This run uses the ASAP7 PDK with modified .lib files. The gates' delay, capacitance and power values were changed, so the results differ from those of the original ASAP7. The other PDK files (.lef, .gds, wire RC) are unchanged.

### src/rtl/gmii_to_rgmii_tx.sv
// GMII (8-bit SDR) to RGMII (4-bit DDR) transmit converter with an optional inter-frame-gap guard.
// Define GMII_TX_IFG_GUARD_EN to compile in the guard FSM and the drop counter.
module gmii_to_rgmii_tx #(
    parameter int IFG_MIN = 12,
    parameter int CNT_W   = 16
) (
    input  logic             gmii_tx_clk,
    input  logic             sys_rst_n,
    input  logic             gmii_tx_en,
    input  logic             gmii_tx_er,
    input  logic [7:0]       gmii_txd,
    output logic             rgmii_tx_clk,
    output logic [3:0]       rgmii_txd,
    output logic             rgmii_tx_ctl,
    output logic [CNT_W-1:0] tx_frame_cnt,
    output logic [CNT_W-1:0] tx_drop_cnt
);
    localparam int IFG_W = $clog2(IFG_MIN + 1);

    logic             r_s1_en;
    logic             r_s1_er;
    logic [7:0]       r_s1_d;
    logic [3:0]       r_d_rise;
    logic [3:0]       r_d_fall;
    logic             r_c_rise;
    logic             r_c_fall;
    logic [3:0]       r_q_rise;
    logic [3:0]       r_q_fall;
    logic             r_qc_rise;
    logic             r_qc_fall;
    logic [CNT_W-1:0] r_frame_cnt;
    logic             w_fwd;
    logic             w_frame_end;

`ifdef GMII_TX_IFG_GUARD_EN
    typedef enum logic [1:0] {S_IDLE, S_FRAME, S_DROP} state_t;

    state_t           r_state;
    state_t           w_state_nxt;
    logic [IFG_W-1:0] r_ifg_cnt;
    logic [CNT_W-1:0] r_drop_cnt;
    logic             w_drop_start;

    always_ff @(posedge gmii_tx_clk) begin
        if (!sys_rst_n) r_state <= S_IDLE;
        else            r_state <= w_state_nxt;
    end

    // Decision is taken on the raw inputs so the first byte of a frame is already gated.
    always_comb begin
        w_state_nxt  = r_state;
        w_fwd        = 1'b1;
        w_frame_end  = 1'b0;
        w_drop_start = 1'b0;
        case (r_state)
            S_IDLE: begin
                if (gmii_tx_en) begin
                    if (r_ifg_cnt >= IFG_W'(IFG_MIN)) begin
                        w_state_nxt = S_FRAME;
                    end else begin
                        w_state_nxt  = S_DROP;
                        w_fwd        = 1'b0;
                        w_drop_start = 1'b1;
                    end
                end
            end
            S_FRAME: begin
                if (!gmii_tx_en) begin
                    w_state_nxt = S_IDLE;
                    w_frame_end = 1'b1;
                end
            end
            S_DROP: begin
                w_fwd = 1'b0;
                if (!gmii_tx_en) w_state_nxt = S_IDLE;
            end
            default: w_state_nxt = S_IDLE;
        endcase
    end

    // Gap is measured from the last forwarded frame; dropped frames do not restart it.
    always_ff @(posedge gmii_tx_clk) begin
        if (!sys_rst_n)
            r_ifg_cnt <= IFG_W'(IFG_MIN);
        else if (w_frame_end)
            r_ifg_cnt <= IFG_W'(1);
        else if (r_state != S_FRAME && r_ifg_cnt < IFG_W'(IFG_MIN))
            r_ifg_cnt <= r_ifg_cnt + IFG_W'(1);
    end

    always_ff @(posedge gmii_tx_clk) begin
        if (!sys_rst_n)        r_drop_cnt <= '0;
        else if (w_drop_start) r_drop_cnt <= r_drop_cnt + CNT_W'(1);
    end

    assign tx_drop_cnt = r_drop_cnt;
`else
    logic r_prev_en;

    always_ff @(posedge gmii_tx_clk) begin
        if (!sys_rst_n) r_prev_en <= 1'b0;
        else            r_prev_en <= gmii_tx_en;
    end

    assign w_fwd       = 1'b1;
    assign w_frame_end = r_prev_en & ~gmii_tx_en;
    assign tx_drop_cnt = '0;
`endif

    always_ff @(posedge gmii_tx_clk) begin
        if (!sys_rst_n)       r_frame_cnt <= '0;
        else if (w_frame_end) r_frame_cnt <= r_frame_cnt + CNT_W'(1);
    end

    assign tx_frame_cnt = r_frame_cnt;

    always_ff @(posedge gmii_tx_clk) begin
        if (!sys_rst_n) begin
            r_s1_en <= 1'b0;
            r_s1_er <= 1'b0;
            r_s1_d  <= 8'h00;
        end else begin
            r_s1_en <= gmii_tx_en & w_fwd;
            r_s1_er <= gmii_tx_er & w_fwd;
            r_s1_d  <= w_fwd ? gmii_txd : 8'h00;
        end
    end

    always_ff @(posedge gmii_tx_clk) begin
        if (!sys_rst_n) begin
            r_d_rise <= 4'h0;
            r_d_fall <= 4'h0;
            r_c_rise <= 1'b0;
            r_c_fall <= 1'b0;
        end else begin
            r_d_rise <= r_s1_d[3:0];
            r_d_fall <= r_s1_d[7:4];
            r_c_rise <= r_s1_en;
            r_c_fall <= r_s1_en ^ r_s1_er;
        end
    end

    // SAME_EDGE ODDR: both halves captured on the rising edge, then muxed by the clock level.
    always_ff @(posedge gmii_tx_clk) begin
        if (!sys_rst_n) begin
            r_q_rise  <= 4'h0;
            r_q_fall  <= 4'h0;
            r_qc_rise <= 1'b0;
            r_qc_fall <= 1'b0;
        end else begin
            r_q_rise  <= r_d_rise;
            r_q_fall  <= r_d_fall;
            r_qc_rise <= r_c_rise;
            r_qc_fall <= r_c_fall;
        end
    end

    assign rgmii_tx_clk = gmii_tx_clk;
    assign rgmii_txd    = gmii_tx_clk ? r_q_rise  : r_q_fall;
    assign rgmii_tx_ctl = gmii_tx_clk ? r_qc_rise : r_qc_fall;

endmodule
### config.mk
export PLATFORM = asap7
export DESIGN_NAME = gmii_to_rgmii_tx
export DESIGN_NICKNAME = d
export VERILOG_FILES = /design/src/rtl/gmii_to_rgmii_tx.sv
export SDC_FILE = /design/constraint.sdc
export NUM_CORES = 1
export LEC_CHECK = 0
export BUFFER_PORTS_ARGS = -buffer_cell BUFx4_ASAP7_75t_R
export CORE_MARGIN = 1
export CORE_UTILIZATION = 55
export CORNER = TC
export CTS_BUF_LIST = BUFx8_ASAP7_75t_R
export DETAILED_ROUTE_END_ITERATION = 7
export PLACE_DENSITY = 0.88
export SLEW_MARGIN = 25
export SYNTH_ARGS = -nofsm -noshare
export SYNTH_HDL_FRONTEND = slang
export SYNTH_SLANG_ARGS = --single-unit
export TC_NLDM_LIB_FILES = /design/modified/asap7sc7p5t_AO_RVT_TT_nldm_211120.lib /design/modified/asap7sc7p5t_INVBUF_RVT_TT_nldm_220122.lib /design/modified/asap7sc7p5t_OA_RVT_TT_nldm_211120.lib /design/modified/asap7sc7p5t_SIMPLE_RVT_TT_nldm_211120.lib /design/modified/asap7sc7p5t_SEQ_RVT_TT_nldm_220123.lib
### constraint.sdc
# times in ps, capacitances in fF
create_clock -name gmii_tx_clk -period 170 [get_ports gmii_tx_clk]
set_input_delay 25.5 -clock gmii_tx_clk [delete_from_list [all_inputs] [get_ports gmii_tx_clk]]
set_output_delay 25.5 -clock gmii_tx_clk [all_outputs]
set_load 1 [all_outputs]
### asap7_excerpts/config.mk
# Excerpt of asap7/config.mk
# The design's config.mk overrides what is set with ?=.
export DONT_USE_CELLS          = *x1p*_ASAP7* *xp*_ASAP7*
export DONT_USE_CELLS          += SDF* ICG*
export MIN_ROUTING_LAYER       ?= M2
export MIN_CLK_ROUTING_LAYER   ?= M4
export MAX_ROUTING_LAYER       ?= M7
### asap7_excerpts/tech.lef
# Excerpt of asap7/lef/asap7_tech_1x_201209.lef
LAYER M1
  TYPE ROUTING ;
  DIRECTION VERTICAL ;
  PITCH 0.036 ;
  WIDTH 0.018 ;
END M1
LAYER M2
  TYPE ROUTING ;
  DIRECTION HORIZONTAL ;
  WIDTH 0.018 ;
  PITCH 0.045 0.036 ;
END M2
LAYER M3
  TYPE ROUTING ;
  DIRECTION VERTICAL ;
  PITCH 0.036 ;
  WIDTH 0.018 ;
END M3
LAYER M4
  TYPE ROUTING ;
  DIRECTION HORIZONTAL ;
  PITCH 0.048 ;
  WIDTH 0.024 ;
END M4
LAYER M5
  TYPE ROUTING ;
  DIRECTION VERTICAL ;
  PITCH 0.048 ;
  WIDTH 0.024 ;
END M5
LAYER M6
  TYPE ROUTING ;
  DIRECTION HORIZONTAL ;
  PITCH 0.064 ;
  WIDTH 0.032 ;
END M6
LAYER M7
  TYPE ROUTING ;
  DIRECTION VERTICAL ;
  PITCH 0.064 ;
  WIDTH 0.032 ;
  TYPE ROUTING ;
  DIRECTION VERTICAL ;
END M7
# Excerpt of asap7/lef/asap7sc7p5t_28_R_1x_220121a.lef
SITE asap7sc7p5t
  CLASS CORE ;
  SIZE 0.054 BY 0.270 ;
END asap7sc7p5t
### asap7_excerpts/setRC.tcl
# Excerpt of asap7/setRC.tcl
# kohm/um and fF/um, for estimates until the routed wires are extracted.
set_layer_rc -layer M2 -resistance 4.62311E-02 -capacitance 1.84542E-01
set_layer_rc -layer M3 -resistance 3.63251E-02 -capacitance 1.53955E-01
set_layer_rc -layer M4 -resistance 2.03083E-02 -capacitance 1.89434E-01
set_layer_rc -layer M5 -resistance 1.93005E-02 -capacitance 1.71593E-01
set_layer_rc -layer M6 -resistance 1.18619E-02 -capacitance 1.76146E-01
set_layer_rc -layer M7 -resistance 1.25311E-02 -capacitance 1.47030E-01
set_wire_rc -signal -resistance 3.23151E-02 -capacitance 1.73323E-01
set_wire_rc -clock -resistance 5.13971E-02 -capacitance 1.44549E-01
### asap7_excerpts/modified/cells.lib
/* modified .lib (not the original values) */
/* An excerpt, not the whole library; the values are the modified ones that the flow read. It holds,
   for a selection of cell families, the type with the most instances after synthesis (run 1). The
   tables are samples, cut to their first index points. Units and nominal conditions, the same in
   each file, are given once. Other cells, attributes and tables are omitted. */
/* /design/modified/asap7sc7p5t_AO_RVT_TT_nldm_211120.lib (modified) */
library (asap7sc7p5t_AO_RVT_TT_nldm_211120) {
  delay_model : table_lookup;
  capacitive_load_unit (1,ff);
  leakage_power_unit : "1pW";
  time_unit : "1ps";
  voltage_unit : "1V";
  input_threshold_pct_fall : 50;
  input_threshold_pct_rise : 50;
  nom_voltage : 0.7;
  output_threshold_pct_fall : 50;
  output_threshold_pct_rise : 50;
  slew_lower_threshold_pct_fall : 10;
  slew_lower_threshold_pct_rise : 10;
  slew_upper_threshold_pct_fall : 90;
  slew_upper_threshold_pct_rise : 90;
  lu_table_template (delay_template_7x7_x1) {
    variable_1 : input_net_transition;
    variable_2 : total_output_net_capacitance;
  }
  cell (AOI21x1_ASAP7_75t_R) {
    area : 0.11664;
    leakage_power () {
      value : 81.2538;
    }
    pin (Y) {
      direction : output;
      function : "(!A1 * !B) + (!A2 * !B)";
      timing () {
        related_pin : "A1";
        timing_sense : negative_unate;
        timing_type : combinational;
        cell_rise (delay_template_7x7_x1) {
          index_1 ("5, 10, 20");
          index_2 ("0.36, 0.72, 1.44");
          values ( \
            "7.81279, 9.27388, 12.0813", \
            "9.00534, 10.4526, 13.2768", \
            "10.7847, 12.5269, 15.6654" \
          );
        }
      }
    }
    pin (A1) {
      direction : input;
      capacitance : 1.26827;
    }
    pin (A2) {
      direction : input;
      capacitance : 1.09815;
    }
    pin (B) {
      direction : input;
      capacitance : 1.29318;
    }
  }
}
/* /design/modified/asap7sc7p5t_INVBUF_RVT_TT_nldm_220122.lib (modified) */
library (asap7sc7p5t_INVBUF_RVT_TT_nldm_211120) {
  lu_table_template (delay_template_7x7_x1) {
    variable_1 : input_net_transition;
    variable_2 : total_output_net_capacitance;
  }
  power_lut_template (power_template_7x7_x1) {
    variable_1 : input_transition_time;
    variable_2 : total_output_net_capacitance;
  }
  cell (BUFx2_ASAP7_75t_R) {
    area : 0.0729;
    leakage_power () {
      value : 73.67;
    }
    pin (Y) {
      direction : output;
      function : "A";
      timing () {
        related_pin : "A";
        timing_sense : positive_unate;
        timing_type : combinational;
        cell_rise (delay_template_7x7_x1) {
          index_1 ("5, 10, 20");
          index_2 ("1.44, 2.88, 5.76");
          values ( \
            "10.969, 13.1166, 16.9866", \
            "12.1204, 14.2229, 18.1638", \
            "14.2129, 16.3296, 20.1825" \
          );
        }
      }
    }
    pin (A) {
      direction : input;
      capacitance : 0.598392;
    }
  }
  cell (INVx1_ASAP7_75t_R) {
    area : 0.04374;
    leakage_power () {
      value : 32.7416;
    }
    pin (Y) {
      direction : output;
      function : "!A";
      timing () {
        related_pin : "A";
        timing_sense : negative_unate;
        timing_type : combinational;
        cell_rise (delay_template_7x7_x1) {
          index_1 ("5, 10, 20");
          index_2 ("0.72, 1.44");
          values ( \
            "4.3515, 6.19999", \
            "5.4806, 7.31802", \
            "7.30372, 9.61922" \
          );
        }
      }
      internal_power () {
        related_pin : "A";
        rise_power (power_template_7x7_x1) {
          index_1 ("5, 10");
          index_2 ("0.72, 1.44");
          values ( \
            "0.0875347, 0.089825", \
            "0.0836906, 0.0858514" \
          );
        }
      }
    }
    pin (A) {
      direction : input;
      capacitance : 0.706718;
    }
  }
}
/* /design/modified/asap7sc7p5t_OA_RVT_TT_nldm_211120.lib (modified) */
library (asap7sc7p5t_OA_RVT_TT_nldm_211120) {
  lu_table_template (delay_template_7x7_x1) {
    variable_1 : input_net_transition;
    variable_2 : total_output_net_capacitance;
  }
  cell (OAI21x1_ASAP7_75t_R) {
    area : 0.11664;
    leakage_power () {
      value : 54.6332;
    }
    pin (Y) {
      direction : output;
      function : "(!A1 * !A2) + (!B)";
      timing () {
        related_pin : "A1";
        timing_sense : negative_unate;
        timing_type : combinational;
        cell_rise (delay_template_7x7_x1) {
          index_1 ("5, 10, 20");
          index_2 ("0.72, 1.44, 2.88");
          values ( \
            "6.30228, 8.04065, 11.4907", \
            "7.22765, 8.98347, 12.4553", \
            "9.14707, 10.994, 14.4779" \
          );
        }
      }
    }
    pin (A1) {
      direction : input;
      capacitance : 1.36825;
    }
    pin (A2) {
      direction : input;
      capacitance : 1.17157;
    }
    pin (B) {
      direction : input;
      capacitance : 1.53835;
    }
  }
}
/* /design/modified/asap7sc7p5t_SIMPLE_RVT_TT_nldm_211120.lib (modified) */
library (asap7sc7p5t_SIMPLE_RVT_TT_nldm_211120) {
  lu_table_template (delay_template_7x7_x1) {
    variable_1 : input_net_transition;
    variable_2 : total_output_net_capacitance;
  }
  power_lut_template (power_template_7x7_x1) {
    variable_1 : input_transition_time;
    variable_2 : total_output_net_capacitance;
  }
  cell (AND2x2_ASAP7_75t_R) {
    area : 0.08748;
    leakage_power () {
      value : 116.833;
    }
    pin (Y) {
      direction : output;
      function : "(A * B)";
      timing () {
        related_pin : "A";
        timing_sense : positive_unate;
        timing_type : combinational;
        cell_rise (delay_template_7x7_x1) {
          index_1 ("5, 10, 20");
          index_2 ("1.44, 2.88");
          values ( \
            "11.773, 13.9439", \
            "12.5068, 14.6712", \
            "13.9055, 16.0661" \
          );
        }
      }
      internal_power () {
        related_pin : "B";
        rise_power (power_template_7x7_x1) {
          index_1 ("5, 10, 20");
          index_2 ("1.44, 2.88, 5.76");
          values ( \
            "0.145331, 0.15191, 0.158647", \
            "0.142523, 0.149031, 0.155922", \
            "0.137467, 0.141244, 0.147254" \
          );
        }
      }
    }
    pin (A) {
      direction : input;
      capacitance : 0.483326;
    }
    pin (B) {
      direction : input;
      capacitance : 0.526322;
    }
  }
  cell (NAND2x1_ASAP7_75t_R) {
    area : 0.08748;
    leakage_power () {
      value : 57.4784;
    }
    pin (Y) {
      direction : output;
      function : "(!A) + (!B)";
      timing () {
        related_pin : "A";
        timing_sense : negative_unate;
        timing_type : combinational;
        cell_rise (delay_template_7x7_x1) {
          index_1 ("5, 10");
          index_2 ("0.72, 1.44");
          values ( \
            "6.33003, 8.13819", \
            "7.37642, 9.24394" \
          );
        }
      }
    }
    pin (A) {
      direction : input;
      capacitance : 0.802048;
    }
    pin (B) {
      direction : input;
      capacitance : 0.802168;
    }
  }
  cell (OR5x1_ASAP7_75t_R) {
    area : 0.11664;
    leakage_power () {
      value : 35.3382;
    }
    pin (Y) {
      direction : output;
      function : "(A) + (B) + (C) + (D) + (E)";
      timing () {
        related_pin : "A";
        timing_sense : positive_unate;
        timing_type : combinational;
        cell_rise (delay_template_7x7_x1) {
          index_1 ("5, 10, 20");
          index_2 ("0.72, 1.44, 2.88");
          values ( \
            "13.233, 15.8224, 20.5779", \
            "14.6183, 17.1872, 21.9287", \
            "17.266, 19.8157, 24.5398" \
          );
        }
      }
    }
    pin (A) {
      direction : input;
      capacitance : 0.480495;
    }
    pin (B) {
      direction : input;
      capacitance : 0.43679;
    }
    pin (C) {
      direction : input;
      capacitance : 0.435246;
    }
    pin (D) {
      direction : input;
      capacitance : 0.435831;
    }
    pin (E) {
      direction : input;
      capacitance : 0.470528;
    }
  }
  cell (TIELOx1_ASAP7_75t_R) {
    area : 0.04374;
    leakage_power () {
      value : 0.761571;
    }
    pin (L) {
      direction : output;
      function : "0";
    }
  }
  cell (XNOR2x1_ASAP7_75t_R) {
    area : 0.17496;
    leakage_power () {
      value : 102.233;
    }
    pin (Y) {
      direction : output;
      function : "(A * B) + (!A * !B)";
      timing () {
        related_pin : "A";
        timing_sense : positive_unate;
        timing_type : combinational;
        when : "B";
        cell_rise (delay_template_7x7_x1) {
          index_1 ("5, 10, 20");
          index_2 ("0.72, 1.44, 2.88");
          values ( \
            "11.2456, 12.5133, 14.5362", \
            "12.0831, 13.2951, 15.3644", \
            "13.9094, 15.1153, 17.2089" \
          );
        }
      }
    }
    pin (A) {
      direction : input;
      capacitance : 1.32202;
    }
    pin (B) {
      direction : input;
      capacitance : 1.31922;
    }
  }
}
/* /design/modified/asap7sc7p5t_SEQ_RVT_TT_nldm_220123.lib (modified) */
library (asap7sc7p5t_SEQ_RVT_TT_nldm_220123) {
  lu_table_template (delay_template_7x7) {
    variable_1 : input_net_transition;
    variable_2 : total_output_net_capacitance;
  }
  power_lut_template (passive_power_template_7x1) {
    variable_1 : input_transition_time;
  }
  cell (DFFHQNx1_ASAP7_75t_R) {
    area : 0.2916;
    leakage_power () {
      value : 144.734;
    }
    pin (QN) {
      direction : output;
      function : "IQN";
      timing () {
        related_pin : "CLK";
        timing_sense : non_unate;
        timing_type : rising_edge;
        cell_rise (delay_template_7x7) {
          index_1 ("5, 10");
          index_2 ("0.72, 1.44");
          values ( \
            "26.2559, 28.9848", \
            "27.2223, 29.9542" \
          );
        }
      }
    }
    pin (CLK) {
      direction : input;
      capacitance : 0.507968;
      internal_power () {
        when : "(!D * !QN)";
        fall_power (passive_power_template_7x1) {
          index_1 ("5, 10, 20");
          values ( \
            "0.441854, 0.439212, 0.43467" \
          );
        }
      }
    }
    pin (D) {
      direction : input;
      capacitance : 0.59794;
    }
    ff (IQN,IQNN) {
      clocked_on : "CLK";
      next_state : "!D";
    }
  }
}
(results with the modified .lib)
# The excerpt's cells in the synthesized netlist (run 1)
# synth_cells_by_type
cell,n,area_um2
DFFHQNx1,46,13.414
INVx1,40,1.750
AND2x2,32,2.799
BUFx2,24,1.750
NAND2x1,14,1.225
OAI21x1,5,0.583
OR5x1,5,0.583
XNOR2x1,1,0.175
AOI21x1,1,0.117
TIELOx1,1,0.044
other types (10),32,3.149
total,201,25.588

(results with the modified .lib)
==> flow_summary.json, run 1 <==
{
  "core_um2": 43.7,
  "cts.clk_slew.worst_paths_ps": 13,
  "vias": 1572,
  "final_layout_size_suffix_gt1_share_pct": 45.3,
  "wl_per_cell_um": 1.23,
  "overflow": 0,
  "final_cell_mix": "46 x DFFHQNx1, 40 x INVx1, 32 x AND2x2",
  "gp_congestion": 0.506,
  "timing.hold.ws_ps": 8.03,
  "drtIter0Drc": 28,
  "p_total_mw": 0.872,
  "setup_viol": 0,
  "syn_area_um2": 25.6,
  "crit_top_cell": "BUFx12f",
  "grt_pass1_vias": 1689,
  "top_layer": "M5",
  "seq_area_frac_synth_pct": 52.4,
  "cpPeakStageDelay_ps": 14,
  "synthFlopType": "DFFHQNx1",
  "dieArea_um2": 77.8,
  "timing_worst_setup_path_type": "clk -> out",
  "status": "finished, final reports clean",
  "rsz0062_at_grt": "yes",
  "finalSetupTns_ps": 0,
  "drc": 0,
  "end_kind": "output pin",
  "leakagePower_nw": 20.2,
  "antenna_cells": 0,
  "synth.distinct_cells": 20,
  "synth-seq-cells": 46,
  "min_path_type": "in -> reg",
  "ios": 50,
  "m2_length_um": 120,
  "crit_chain": "BUFx12f, BUFx12f, BUFx12f, NAND2x2, OA21x2, BUFx6f",
  "grt_first_pass_wirelength_um": 634,
  "async_flop_share_pct": 0,
  "die_h_um": 8.82,
  "synthCells": 201,
  "slew_violations": 0,
  "multiInputGateArea_um2": 8.84,
  "cap_violations": 0,
  "worstPathRequired_ps": 145,
  "final_common_cell": "DFFHQNx1",
  "cp-start-kind": "clock port",
  "hpwl_um": 248,
  "power.density_nw_per_um2": 25600,
  "vdd_drop_max_v": 0.00681,
  "start_util_pct": 58.5,
  "vias_per_cell": 5.14,
  "synth_warnings": 1,
  "rows": 24,
  "totalWireLength_um": 375,
  "fin_util_pct": 77.8,
  "hold_violations": 0,
  "antenna_left": 0,
  "fill_cells": 179,
  "dieWidth_um": 8.82,
  "wl_m4_um": 51,
  "grt_max_degree": 47,
  "maxSlewHeadroom_pct": 82.2,
  "pre_cts_ws_ps": -5.97,
  "syn_area_per_cell_um2": 0.127,
  "finClkSkew_ps": 2.57,
  "wl_m3_um": 166,
  "worst_slack_ps": 0.290,
  "drt_pass1_iterations": 2,
  "critPathArrivalTime_ps": 144,
  "cts_tree": "built",
  "tightest_slew_ps": 57.0,
  "area_growth_pct": 32.9,
  "regArea_um2": 13.4,
  "port_buffers": 33,
  "clock_latency_ps": 45,
  "grt.total_usage_pct": 6.70,
  "worstPathMaxFanout": 4,
  "finalNetCount": 267,
  "critical_path.slowest_cell": "OA21x2"
}
metal layers:
layer	GRT usage [%]	vias to the layer above
M1	-	683
M3	10.9	99
M7	0	-
M5	5.85	0
M4	6.55	46
M2	10.5	744
M6	0	0
critical path: cells and delay by family:
kind	cells	cell delay [ps]
and+or+nand+nor	1	5
buffers and inverters	4	39
AOI/OAI and AO/OA	1	14
final timing paths:
kind / startpoint / end / slack [ps] / depth (start not counted)
max: gmii_tx_clk / rgmii_txd[1] / 0.3 / 6
min: gmii_txd[7] / r_s1_d[7] / 8 / 3
max reg2reg: tx_frame_cnt[2] / tx_frame_cnt[7] / 6 / 5
min reg2reg: r_s1_d[4] / r_d_fall[0] / 32 / 2
cell type report:
| type | instances | share of cell area [%] |
|---|---|---|
| flip-flops and latches | 46 | 39.4 |
| multi-input cells | 89 | 26.0 |
| repair buffers | 44 | 12.1 |
| clock buffers | 20 | 10.3 |
| inverters | 40 | 5.14 |
| well taps | 48 | 4.11 |
| tie cells | 16 | 2.06 |
| clock inverters | 3 | 0.857 |
stage by stage:
step	cells	instance area [um^2]
2_1_floorplan	216	26.2
3_3_place_gp	280	29.9
3_5_place_dp	280	29.9
4_1_cts	306	34.0
5_1_grt	306	34.0
6_report	306	34.0
power breakdown:
group          internal, mW  switching [mW]  total (mW)
combinational        0.0157          0.0156      0.0313
clock                 0.330           0.253       0.583
sequential            0.255         0.00333       0.258
sequential cells by signal (all words and copies together) (netlist names):
signal and cells:
r_s1_d 8, r_c_fall 1, tx_frame_cnt 16, r_s1_er 1, r_c_rise 1, r_qc_rise 1, r_q_rise 4, r_d_fall 4
r_s1_en 1, r_d_rise 4, r_q_fall 4, r_qc_fall 1
synthesized netlist by cell type (all sizes together), types with 2 or more instances:
cell | n | area [um^2]
NAND2 | 14 | 1.22
AND2 | 32 | 2.80
INV | 40 | 1.75
DFFHQN | 46 | 13.4
AND3 | 13 | 1.18
OAI21 | 5 | 0.583
BUF | 25 | 1.84
OR2 | 2 | 0.175
XNOR2 | 2 | 0.335
OA21 | 5 | 0.510
OR3 | 4 | 0.350
OR5 | 5 | 0.583
OR4 | 5 | 0.525
logic make-up (layout without fill, tap and decap cells):
logic type                count (synthesis)  after routing  share of synthesized area [%]
DFF                                      46             46                           52.4
other                                     1             16                          0.171
AOI/OAI and AO/OA                        11             11                           4.73
xor gates and xnor gates                  3              3                           1.94
and+or+nand+nor                          75             75                           26.7
buffers and inverters                    65            107                           14.0
timing repair:
item                                   CTS  global route
setup endpoints to repair                6             5
hold buffers                             9             0
endpoints found under the hold margin    9             0
resized for setup                       19             2
setup buffers                            1             0
(Power assumes the default switching activity.)
==> inputs of run 2 (changes only) <==
--- a/config.mk
+++ b/config.mk
@@ -11,7 +11,7 @@
 export CORNER = TC
 export CTS_BUF_LIST = BUFx8_ASAP7_75t_R
 export DETAILED_ROUTE_END_ITERATION = 7
-export PLACE_DENSITY = 0.88
+export PLACE_DENSITY = 0.83
 export SLEW_MARGIN = 25
 export SYNTH_ARGS = -nofsm -noshare
 export SYNTH_HDL_FRONTEND = slang
(results with the modified .lib)
==> flow_summary.json, run 2 (same netlist as run 1, synthesis figures left out) <==
{
  "status": "finished, final reports clean",
  "min_path_type": "in -> reg",
  "timing_worst_setup_path_type": "clk -> out",
  "leakagePower_nw": 20.4,
  "die_h_um": 8.82,
  "r2r_start": "tx_frame_cnt[1]",
  "worst_slack_ps": 0.0376,
  "vdd_drop_max_v": 0.00643,
  "power_frac_comb_pct": 3.6,
  "hold_violations": 0,
  "maxSlewHeadroom_pct": 83.3,
  "ios": 50,
  "antenna_left": 0,
  "critPathLaunch": "gmii_tx_clk",
  "grt.total_usage_pct": 7.05,
  "slew_violations": 0,
  "endpoint": "rgmii_txd[3]",
  "drtIter0Drc": 34,
  "use_m3_pct": 11.0,
  "worstPathRequired_ps": 145,
  "fill_cells": 209,
  "tightest_slew_ps": 53.6,
  "grt_pass1_vias": 1692,
  "rows": 24,
  "cts_tree": "built",
  "final_cell_mix": "46 x DFFHQNx1, 41 x INVx1, 32 x AND2x2",
  "final_common_cell": "DFFHQNx1",
  "grt_max_degree": 47,
  "swShare_pct": 30.6,
  "grt_first_pass_wirelength_um": 646,
  "vias": 1592,
  "vias_per_cell": 5.17,
  "clkPwrFrac_pct": 66.3,
  "largest_reg_flops": 16,
  "p_int_mw": 0.598,
  "final_layout_size_suffix_gt1_share_pct": 45.4,
  "gp_congestion": 0.490,
  "power.density_nw_per_um2": 25300,
  "use_m2_pct": 11.1,
  "p_seq_share_pct": 30.0,
  "worstPathMaxFanout": 4,
  "pre_cts_ws_ps": -7.62,
  "min_path_cells": 3,
  "r2r_setup_slack_ps": 5,
  "wl_per_cell_um": 1.28,
  "dieWidth_um": 8.82,
  "cts.clk_slew.worst_paths_ps": 11,
  "area_growth_pct": 33.3,
  "critPathArrivalTime_ps": 144,
  "cp-start-kind": "clock port",
  "core_um2": 43.7,
  "p_switching_mw": 0.264,
  "setup_viol": 0,
  "dieArea_um2": 77.8,
  "clock_latency_ps": 45,
  "drt_pass1_iterations": 5,
  "p_total_mw": 0.861,
  "finalNetCount": 269,
  "worstRegToRegCells": 5,
  "top_usage_layer": "M2",
  "end_kind": "output pin",
  "finClkSkew_ps": 2.02,
  "overflow": 0,
  "hpwl_um": 244,
  "rsz0062_at_grt": "yes",
  "totalWireLength_um": 393,
  "start_util_pct": 58.5,
  "regToRegEndpoint": "tx_frame_cnt[7]",
  "use_m4_pct": 7.08,
  "drc": 0,
  "cap_violations": 0,
  "port_buffers": 33,
  "antenna_cells": 0
}
run 2: area by class of cell:
cell class	instances	area (um^2)	share of cell area, %
sequential	46	13.4	39.3
multi-input combinational	89	8.84	25.9
timing repair buffer	46	4.29	12.6
clock buffer	20	3.51	10.3
inverter	40	1.75	5.13
tap	48	1.40	4.10
tie	16	0.700	2.05
clock inverter	3	0.204	0.599
run 2: through the flow:
stage	hold slack, ps	instances	instance area [um^2]	utilization (%)	setup TNS, ps
finish	8.31	308	34.1	78.0	0
CTS	6.91	308	34.1	78.0	-1.48
detailed placement	33.6	282	30.0	68.7	-12.9
global placement	33.4	282	30.0	68.7	-7.76
global route	7.06	308	34.1	78.0	-6.06
floorplan	29.2	216	26.2	-	0
run 2: how the worst min path moves through the flow:
stage	start	to	slack (ps)
3_5_place_dp	r_d_rise[1]	r_q_rise[1]	34
6_report	gmii_txd[3]	r_s1_d[3]	8
3_3_place_gp	r_s1_d[6]	r_d_fall[2]	33
4_1_cts	gmii_txd[7]	r_s1_d[7]	7
5_1_grt	gmii_txd[7]	r_s1_d[7]	7
2_1_floorplan	gmii_txd[0]	r_s1_d[0]	29
run 2: power by group through the flow:
stage               registers, mW  logic [mW]  clock network (mW)
floorplan                   0.265      0.0247              0.0865
global placement            0.264      0.0278               0.110
detailed placement          0.264      0.0282               0.110
CTS                         0.259      0.0311               0.574
global route                0.259      0.0334               0.602
finish                      0.259      0.0314               0.571
run 2: critical path, cell delays in order:
cell and delay (ps):
BUFx12f 9, BUFx12f 10, BUFx12f 10, NAND2x2 5
OA21x2 14, BUFx6f 9
run 2: repair_timing:
action | in CTS | in global routing
cloned | 0 | 0
resized for setup | 21 | 0
setup buffers | 1 | 0
setup endpoints to repair | 6 | 5
hold endpoints to repair | 9 | 0
hold buffers | 9 | 0
run 2: metal layers:
metal | up-vias | routed length [um]
M1 | 687 | -
M2 | 761 | 125
M3 | 99 | 170
M4 | 45 | 61
M5 | 0 | 36
M6 | 0 | 0
M7 | - | 0
==> inputs of run 3 (changes only) <==
--- a/config.mk
+++ b/config.mk
@@ -7,11 +7,11 @@
 export LEC_CHECK = 0
 export BUFFER_PORTS_ARGS = -buffer_cell BUFx4_ASAP7_75t_R
 export CORE_MARGIN = 1
-export CORE_UTILIZATION = 55
+export CORE_UTILIZATION = 50
 export CORNER = TC
 export CTS_BUF_LIST = BUFx8_ASAP7_75t_R
 export DETAILED_ROUTE_END_ITERATION = 7
-export PLACE_DENSITY = 0.83
+export PLACE_DENSITY = 0.79
 export SLEW_MARGIN = 25
 export SYNTH_ARGS = -nofsm -noshare
 export SYNTH_HDL_FRONTEND = slang
==> constraint.sdc (replaced) <==
# times in ps, capacitances in fF
create_clock -name gmii_tx_clk -period 150 [get_ports gmii_tx_clk]
set_input_delay 22.5 -clock gmii_tx_clk [delete_from_list [all_inputs] [get_ports gmii_tx_clk]]
set_output_delay 22.5 -clock gmii_tx_clk [all_outputs]
set_load 1 [all_outputs]
(results with the modified .lib)
==> flow_summary.json, run 3 (same netlist as run 1, synthesis figures left out) <==
{
  "p_seq_share_pct": 28.4,
  "cts.clk_slew.worst_paths_ps": 13,
  "tightest_slew_ps": 68.6,
  "fmax_mhz": 6100,
  "end_kind": "flip-flop",
  "start_util_pct": 51.5,
  "dp_cells": 293,
  "area_growth_pct": 38.2,
  "finClkSkew_ps": 2.15,
  "hpwl_um": 251,
  "clkPwrFrac_pct": 68.2,
  "timing_worst_setup_path_type": "reg -> reg",
  "grt.total_usage_pct": 5.93,
  "min_path_cells": 3,
  "final_layout_size_suffix_gt1_share_pct": 47.8,
  "cap_violations": 0,
  "grt_pass1_vias": 1697,
  "worst_slack_ps": -13.9,
  "port_buffers": 33,
  "critical_path.slowest_cell": "OR5x1",
  "power_frac_comb_pct": 3.4,
  "final_cell_mix": "46 x DFFHQNx1, 40 x INVx1, 32 x AND2x2",
  "core_um2": 49.7,
  "vdd_drop_max_v": 0.00779,
  "placed_area_um2": 30.8,
  "rsz0062_at_grt": "yes",
  "maxSlewHeadroom_pct": 78.5,
  "cpPeakStageDelay_ps": 42,
  "grt_max_degree": 47,
  "gp_congestion": 0.488,
  "wl_per_cell_um": 1.12,
  "top_usage_layer": "M2",
  "die_h_um": 9.15,
  "p_int_mw": 0.706,
  "vias": 1627,
  "r2r_setup_slack_ps": -14,
  "hold_violations": 0,
  "finalSetupTns_ps": -91.1,
  "use_m3_pct": 9.01,
  "instances_no_fill": 322,
  "use_m2_pct": 10.5,
  "min_to": "r_s1_d[5]",
  "min_path_type": "in -> reg",
  "worstPathMaxFanout": 7,
  "drtIter0Drc": 43,
  "violations": "setup timing",
  "crit_chain": "OR5x1, BUFx3, OR5x1, OR3x1, AND3x1",
  "pre_cts_ws_ps": -25.6,
  "swShare_pct": 31.3,
  "p_switching_mw": 0.322,
  "slew_violations": 0,
  "critPathArrivalTime_ps": 205,
  "vias_per_cell": 5.05,
  "largest_reg_flops": 16,
  "timing.hold.ws_ps": 5.49,
  "worstPathRequired_ps": 191,
  "setup_viol": 12,
  "use_m4_pct": 3.88,
  "dieArea_um2": 83.8,
  "overflow": 0,
  "status": "complete, but fails checks",
  "r2r_start": "tx_frame_cnt[2]",
  "final_common_cell": "DFFHQNx1",
  "worstRegToRegCells": 5,
  "crit_top_cell": "OR5x1",
  "finalCriticalPeriod_ps": 164,
  "drc": 0,
  "final.period_utilization_pct": 109,
  "fin_area_um2": 35.4,
  "antenna_cells": 0,
  "finalNetCount": 279,
  "totalWireLength_um": 361,
  "cts_tree": "built",
  "rows": 26,
  "clock_latency_ps": 45,
  "grt_first_pass_wirelength_um": 623,
  "dieWidth_um": 9.15,
  "worst_hold_startpoint": "gmii_txd[5]",
  "power.density_nw_per_um2": 29100,
  "drt_pass1_iterations": 2,
  "leakagePower_nw": 21.7,
  "antenna_left": 0,
  "regToRegEndpoint": "tx_frame_cnt[15]",
  "cp-start-kind": "flip-flop",
  "ios": 50
}
==> run 3: cell count changes in the layout (fill, tap and decap cells not counted), sizes merged <==
| cell | before | now |
|---|---|---|
| BUF | 66 | 76 |
==> run 3: metal layers <==
metal / part of all wire (%) / wire (um)
M6: 0 / 0
M3: 43 / 155
M7: 0 / 0
M2: 36 / 129
M4: 10 / 37
M5: 11 / 38
==> run 3: per-stage QoR <==
step / total power [mW] / util [%]
after floorplan: 0.426 / -
after global placement: 0.456 / 62.0
after detailed placement: 0.457 / 62.0
after CTS: 0.994 / 70.5
after global routing: 1.07 / 71.2
final: 1.03 / 71.2
==> run 3: worst max-delay path by stage <==
stage,from,endpoint,slack (ps),cells past startpoint
final,tx_frame_cnt[2],tx_frame_cnt[15],-14,5
after global routing,tx_frame_cnt[2],tx_frame_cnt[15],-19,5
after CTS,tx_frame_cnt[2],tx_frame_cnt[15],-14,5
after detailed placement,gmii_tx_en,tx_frame_cnt[14],-26,6
after global placement,gmii_tx_en,tx_frame_cnt[15],-24,6
after floorplan,tx_frame_cnt[0],tx_frame_cnt[11],-9,5
==> run 3: what timing repair did <==
item / in CTS / in global routing
pin swaps: 8 / 3
endpoints found under the setup margin: 14 / 16
setup buffers: 2 / 2
hold buffers: 9 / 0
hold endpoints to repair: 9 / 0
resized for setup: 22 / 6
==> run 3: layout make-up <==
class	count	area, um^2
tie cells	16	0.700
well taps	52	1.52
inverters	40	1.75
fillers	229	14.3
multi-input cells	89	8.84
flip-flops and latches	46	13.4
repair buffers	55	5.07
clock inverters	3	0.292
clock buffers	21	3.79
==> run 3: power by group through the flow <==
stage	sequential [mW]	clock (mW)	combinational, mW
after detailed placement	0.300	0.125	0.0319
after global routing	0.293	0.736	0.0379
after floorplan	0.300	0.0981	0.0280
after global placement	0.300	0.125	0.0315
final	0.292	0.701	0.0352
after CTS	0.293	0.666	0.0352
==> run 3: critical path: cells and delay by family (launching register included) <==
| kind | cells | cell delay, ps |
|---|---|---|
| AND/OR/NAND/NOR | 4 | 115 |
| flip-flops | 1 | 29 |
| buffers and inverters | 1 | 15 |
